File: src/rtl/rob_nport.sv
// rob_nport: reorder buffer with N_CDB result-bus snoop ports, in-order
// allocation and retirement, combinational operand lookup with CDB bypass,
// and a single-cycle flush for branch mispredict recovery.
module rob_nport #(
    parameter int ROB_WIDTH  = 4,
    parameter int REG_WIDTH  = 5,
    parameter int DATA_WIDTH = 32,
    parameter int N_CDB      = 2
) (
    input  logic                        clk,
    input  logic                        reset,
    input  logic                        flush,
    input  logic                        alloc_valid,
    input  logic [REG_WIDTH-1:0]        alloc_arch_num,
    output logic                        alloc_ready,
    output logic [ROB_WIDTH-1:0]        alloc_tag,
    input  logic [N_CDB-1:0]            cdb_valid,
    input  logic [N_CDB*ROB_WIDTH-1:0]  cdb_tag,
    input  logic [N_CDB*DATA_WIDTH-1:0] cdb_data,
    output logic                        commit_valid,
    input  logic                        commit_ready,
    output logic [REG_WIDTH-1:0]        commit_arch_num,
    output logic [DATA_WIDTH-1:0]       commit_data,
    input  logic [ROB_WIDTH-1:0]        read_tag,
    output logic                        read_valid,
    output logic [DATA_WIDTH-1:0]       read_data,
    output logic [ROB_WIDTH:0]          count
);

    localparam int DEPTH = 1 << ROB_WIDTH;
    localparam logic [ROB_WIDTH:0] PTR_ONE  = (ROB_WIDTH+1)'(1);
    localparam logic [ROB_WIDTH:0] FULL_CNT = (ROB_WIDTH+1)'(DEPTH);

    // Pointers carry an extra wrap bit so full and empty are distinguishable.
    logic [ROB_WIDTH:0]      head_q, head_d;
    logic [ROB_WIDTH:0]      tail_q, tail_d;
    logic [DEPTH-1:0]        valid_q, valid_d;
    logic [REG_WIDTH-1:0]    arch_q [DEPTH];
    logic [REG_WIDTH-1:0]    arch_d [DEPTH];
    logic [DATA_WIDTH-1:0]   data_q [DEPTH];
    logic [DATA_WIDTH-1:0]   data_d [DEPTH];

    logic [ROB_WIDTH-1:0]    head_idx;
    logic [ROB_WIDTH-1:0]    tail_idx;
    logic [ROB_WIDTH:0]      count_w;
    logic                    alloc_fire;
    logic                    commit_fire;

    logic [ROB_WIDTH-1:0]    cdb_tag_w  [N_CDB];
    logic [DATA_WIDTH-1:0]   cdb_data_w [N_CDB];
    logic [ROB_WIDTH-1:0]    cdb_off    [N_CDB];
    logic [N_CDB-1:0]        cdb_hit;

    assign head_idx = head_q[ROB_WIDTH-1:0];
    assign tail_idx = tail_q[ROB_WIDTH-1:0];
    assign count_w  = tail_q - head_q;
    assign count    = count_w;

    // Allocation depends on registered occupancy only: a full buffer never
    // accepts in the same cycle that it retires.
    assign alloc_ready = (count_w != FULL_CNT);
    assign alloc_tag   = tail_idx;
    assign alloc_fire  = alloc_valid && alloc_ready;

    assign commit_valid    = (count_w != '0) && valid_q[head_idx];
    assign commit_arch_num = arch_q[head_idx];
    assign commit_data     = data_q[head_idx];
    assign commit_fire     = commit_valid && commit_ready && !flush;

    // Unpack CDB ports; a tag hits only if its distance from head lies
    // inside the occupied window, which handles pointer wrap naturally.
    for (genvar g = 0; g < N_CDB; g++) begin : g_cdb
        assign cdb_tag_w[g]  = cdb_tag[g*ROB_WIDTH +: ROB_WIDTH];
        assign cdb_data_w[g] = cdb_data[g*DATA_WIDTH +: DATA_WIDTH];
        assign cdb_off[g]    = cdb_tag_w[g] - head_idx;
        assign cdb_hit[g]    = cdb_valid[g] && ({1'b0, cdb_off[g]} < count_w);
    end

    // Operand lookup with same-cycle CDB bypass; later ports override earlier.
    always_comb begin
        read_valid = valid_q[read_tag];
        read_data  = data_q[read_tag];
        for (int i = 0; i < N_CDB; i++) begin
            if (cdb_valid[i] && (cdb_tag_w[i] == read_tag)) begin
                read_valid = 1'b1;
                read_data  = cdb_data_w[i];
            end
        end
    end

    // Next-state: flush discards everything, otherwise CDB writes, then
    // allocation at the tail, then retirement at the head.
    always_comb begin
        head_d  = head_q;
        tail_d  = tail_q;
        valid_d = valid_q;
        arch_d  = arch_q;
        data_d  = data_q;
        if (flush) begin
            head_d  = '0;
            tail_d  = '0;
            valid_d = '0;
        end else begin
            for (int i = 0; i < N_CDB; i++) begin
                if (cdb_hit[i]) begin
                    data_d[cdb_tag_w[i]]  = cdb_data_w[i];
                    valid_d[cdb_tag_w[i]] = 1'b1;
                end
            end
            if (alloc_fire) begin
                arch_d[tail_idx]  = alloc_arch_num;
                valid_d[tail_idx] = 1'b0;
                tail_d            = tail_q + PTR_ONE;
            end
            if (commit_fire) begin
                head_d = head_q + PTR_ONE;
            end
        end
    end

    // State registers with asynchronous clear.
    always_ff @(posedge clk or posedge reset) begin
        if (reset) begin
            head_q  <= '0;
            tail_q  <= '0;
            valid_q <= '0;
            arch_q  <= '{default: '0};
            data_q  <= '{default: '0};
        end else begin
            head_q  <= head_d;
            tail_q  <= tail_d;
            valid_q <= valid_d;
            arch_q  <= arch_d;
            data_q  <= data_d;
        end
    end

endmodule

File: config.mk
export PLATFORM = ihp-sg13g2
export DESIGN_NAME = rob_nport
export DESIGN_NICKNAME = d
export VERILOG_FILES = /design/src/rtl/rob_nport.sv
export SDC_FILE = /design/constraint.sdc
export NUM_CORES = 2
export LEC_CHECK = 0
export ABC_AREA = 1
export BUFFER_PORTS_ARGS = -buffer_cell sg13g2_buf_4
export CORE_MARGIN = 22
export CORE_UTILIZATION = 40
export DETAILED_ROUTE_END_ITERATION = 6
export GPL_TIMING_DRIVEN = 1
export PLACE_DENSITY = 0.64
export SLEW_MARGIN = 20
export SYNTH_ARGS = -nofsm -noshare
export SYNTH_HDL_FRONTEND = slang
export SYNTH_SLANG_ARGS = --single-unit
File: constraint.sdc
create_clock -name clk -period 9.8 [get_ports clk]
set_input_delay 0 -clock clk [delete_from_list [all_inputs] [get_ports clk]]
set_output_delay 0 -clock clk [all_outputs]
set_load 0.005 [all_outputs]
==> impl_metrics.py <==
metrics = {
    "setup_path": {
        "critPathKind": "register to output port",
        "crit_fanout": 8,
        "cp-start-kind": "register",
        "arrival_ns": 3.82,
        "cpPeakStageDelay_ns": 0.39,
        "reg2reg_to": "data_q[80]$_DFFE_PP0N_",
        "critPathCaptureType": "output port",
        "cp.required_ns": 9.80,
        "cp.buffers_inverters": 8,
        "reg2reg_slack_ns": 6.04,
        "cp_top_family": "buffers and inverters",
        "crit_path_frequent_cell": "buf_1",
        "rr_startpoint": "head_q[2]$_DFFE_PP0P_",
        "worst-r2r-cell-count": 19,
        "slowest_stage": "buf_1",
        "critical_path.cell_chain": "buf_1 -> nor2_1 -> inv_1 -> buf_1 -> buf_1 -> buf_1 -> buf_1 -> buf_1 -> nor2_1 -> nor4_1 -> nor3_1 -> nor2b_1 -> buf_4",
    },
    "placed_design": {
        "dp.final_hpwl_mm": 223,
        "dpl.cell_count": 7029,
        "io_buffer_count": 168,
        "gp_congestion": 0.575,
    },
    "final_layout": {
        "final_nets": 7301,
        "area_growth_pct": 7.49,
        "antennaDiodeCount": 0,
        "drive_gt1_share_pct": 6.36,
        "fin_cells": 7214,
    },
    "synthesis": {
        "ys_types": 36,
        "synth_warnings": 1,
        "yosys.area.top_type_share_pct": 36.7,
        "avgSynthCellArea_um2": 12.4,
        "synth_commonest_cells": "nand2_1, o21ai_1, nor2_1, dfrbpq_1, a21oi_1",
        "yosysMostFrequentCell": "nand2_1",
        "yosysTopAreaCell": "dfrbpq_1",
        "synthCells": 6676,
        "synth_nets": 6764,
        "synth_area_leaders": "dfrbpq_1, nand2_1, o21ai_1",
        "synth_ff_type": "dfrbpq_1",
        "syn-cell-area_um2": 82500,
        "synth_seq_area_share_pct": 36.7,
        "ys_ff_latch": 618,
    },
    "sta": {
        "finalCriticalPeriod_ns": 3.82,
        "clock_skew_ns": 0.00761,
        "timing.slew.headroom_pct": 69.9,
        "max_freq_mhz": 262,
        "drv_slew": 0,
        "tns_ns": 0,
        "setup-violations-final": 0,
        "hold_slack_ns": 0.156,
        "drv_fanout": 1,
        "hold_violations": 0,
        "worst_slew_pin_slew_ns": 0.755,
        "rsz0062_at_grt": "no",
        "fin_crit_sh_pct": 39.0,
    },
    "grt": {
        "antenna_found_initial": 3,
        "grt_max_degree": 17,
        "grt_pass1_vias": 46800,
        "gr-total-overflow": 0,
        "grtUsageTotal_pct": 14.3,
        "grt_pass1_wl_mm": 398,
    },
    "clocking": {
        "insertion_delay_ns": 0.35,
        "cts_tree": "done",
        "cts_sinks": 618,
        "cts_setup_buffers": 0,
        "clk_pin_slew_worst_paths_ns": 0.03,
        "root_buffer": "buf_16",
        "cts_buffers": 95,
        "cts_resized": 0,
        "clockBufferDepth": 3,
        "h-tree-depth": 4,
    },
    "die": {
        "die_h_um": 498,
        "io_pins": 169,
        "initial_utilization_pct": 40.4,
        "tapcell.inserted": 0,
        "rows": 119,
        "dieArea_um2": 248000,
        "core_um2": 204000,
        "die_x_um": 498,
    },
    "pwr": {
        "p_leak_nw": 7610,
        "power_mw": 6.51,
        "ir_drop_uv": 4360,
        "p_per_area_nw_per_um2": 73.4,
    },
    "job": {
        "max_cap_violations": 0,
    },
    "detailed_routing": {
        "ant_nets": 0,
        "firstDrtPassIters": 6,
        "post_drt_wl_per_cell_um": 39.5,
        "wl_mm": 285,
        "avgViaCountPerCell": 7.00,
        "drcViolationCount": 0,
        "drt_iter0_markers": 4635,
        "vias": 50500,
    },
    "hold_path": {
        "hold_path.class": "input pin to register",
        "hp-start": "cdb_valid[0]",
        "hold_depth": 5,
        "holdPathEnd": "valid_q[2]$_DFF_PP0_",
    },
    "run_status": {
        "status": "finished with violations",
        "violations": "fanout limit",
    },
}
==> timing repair <==
| item | in CTS | in global routing |
|---|---|---|
| endpoints found under the setup margin | 0 | 0 |
| hold buffers | 87 | 0 |
| hold endpoints to repair | 304 | 0 |
==> area by class of cell <==
type                            count  area [um2]
Fill cell                       13000      116000
Inverter                          428        2560
Sequential cell                   618       30300
Timing Repair Buffer             1126       10200
Multi-Input combinational cell   4944       41300
Clock buffer                       98        4450
==> cells in the final DEF (no fill, tap or decap), drive strengths merged <==
cell type       n
nand2        1929
buf          1137
nor2          731
o21ai         704
dfrbpq        618
a21oi         586
nand3         515
inv           428
nand2b        215
dlygate4sd3    87
a221oi         51
nor3           50
nor4           42
a22oi          37
nor2b          19
xnor2          15
nand3b         14
nand4          11
and2            7
a21o            6
and3            6
xor2            4
or2             1
or3             1
==> how the worst max path moves through the flow <==
stage	startpoint	endpoint	slack, ns	cells past startpoint
after floorplan	reset	arch_q[0]$_DFFE_PP0P_	4.38	1
after global placement	head_q[2]$_DFFE_PP0P_	data_q[484]$_DFFE_PP0N_	6.28	22
after detailed placement	head_q[2]$_DFFE_PP0P_	data_q[66]$_DFFE_PP0N_	6.23	19
after CTS	head_q[0]$_DFFE_PP0P_	commit_data[4]	6.01	13
after global routing	head_q[0]$_DFFE_PP0P_	commit_data[4]	5.73	13
final	head_q[0]$_DFFE_PP0P_	commit_data[5]	5.98	13
==> kinds of logic after synthesis <==
family | Yosys count | synth area share [%]
simple gates | 3541 | 33.9
xor+xnor | 19 | 0.334
flops | 618 | 36.7
buf+inv | 1114 | 13.3
compound gates | 1384 | 15.7
==> state kept, by name, indices dropped and copies added (netlist names) <==
name     cells
arch_q      80
tail_q       5
valid_q     16
data_q     512
head_q       5
==> routing by layer <==
metal   routed length, um  global-route usage, %
Metal2             114000                   30.8
Metal3             137000                   25.3
Metal4              28900                   1.26
Metal5               4430                  0.514
==> metrics by stage <==
step,instance area (um2),util (%),setup slack (ns)
floorplan,82500,-,4.38
global placement,82900,40.6,6.28
detailed placement,82900,40.6,6.23
CTS,88700,43.4,6.01
global route,88700,43.4,5.73
finish,88700,43.4,5.98
==> worst reg2reg max path, stage delays in order (launching register included) <==
cell      delay (ns)
dfrbpq_1        0.22
buf_1           0.29
inv_4           0.07
buf_1           0.17
nor2_1          0.12
nor2_1          0.07
xnor2_1         0.11
nand2b_1        0.11
nand2_2         0.04
nand2_2         0.04
nand3_1         0.13
nand3_1         0.29
nor3_2          0.54
inv_2           0.14
nand2_2         0.06
nand2_1         0.50
buf_1           0.33
buf_1           0.27
nand2_1         0.08
nand2_1         0.07
==> report_power, final <==
group          internal [mW]  switching, mW
sequential              3.58         0.0666
clock                   1.45          0.834
combinational          0.213          0.361
total                   5.24           1.26
Note: power is estimated with default switching activity, not from simulation.
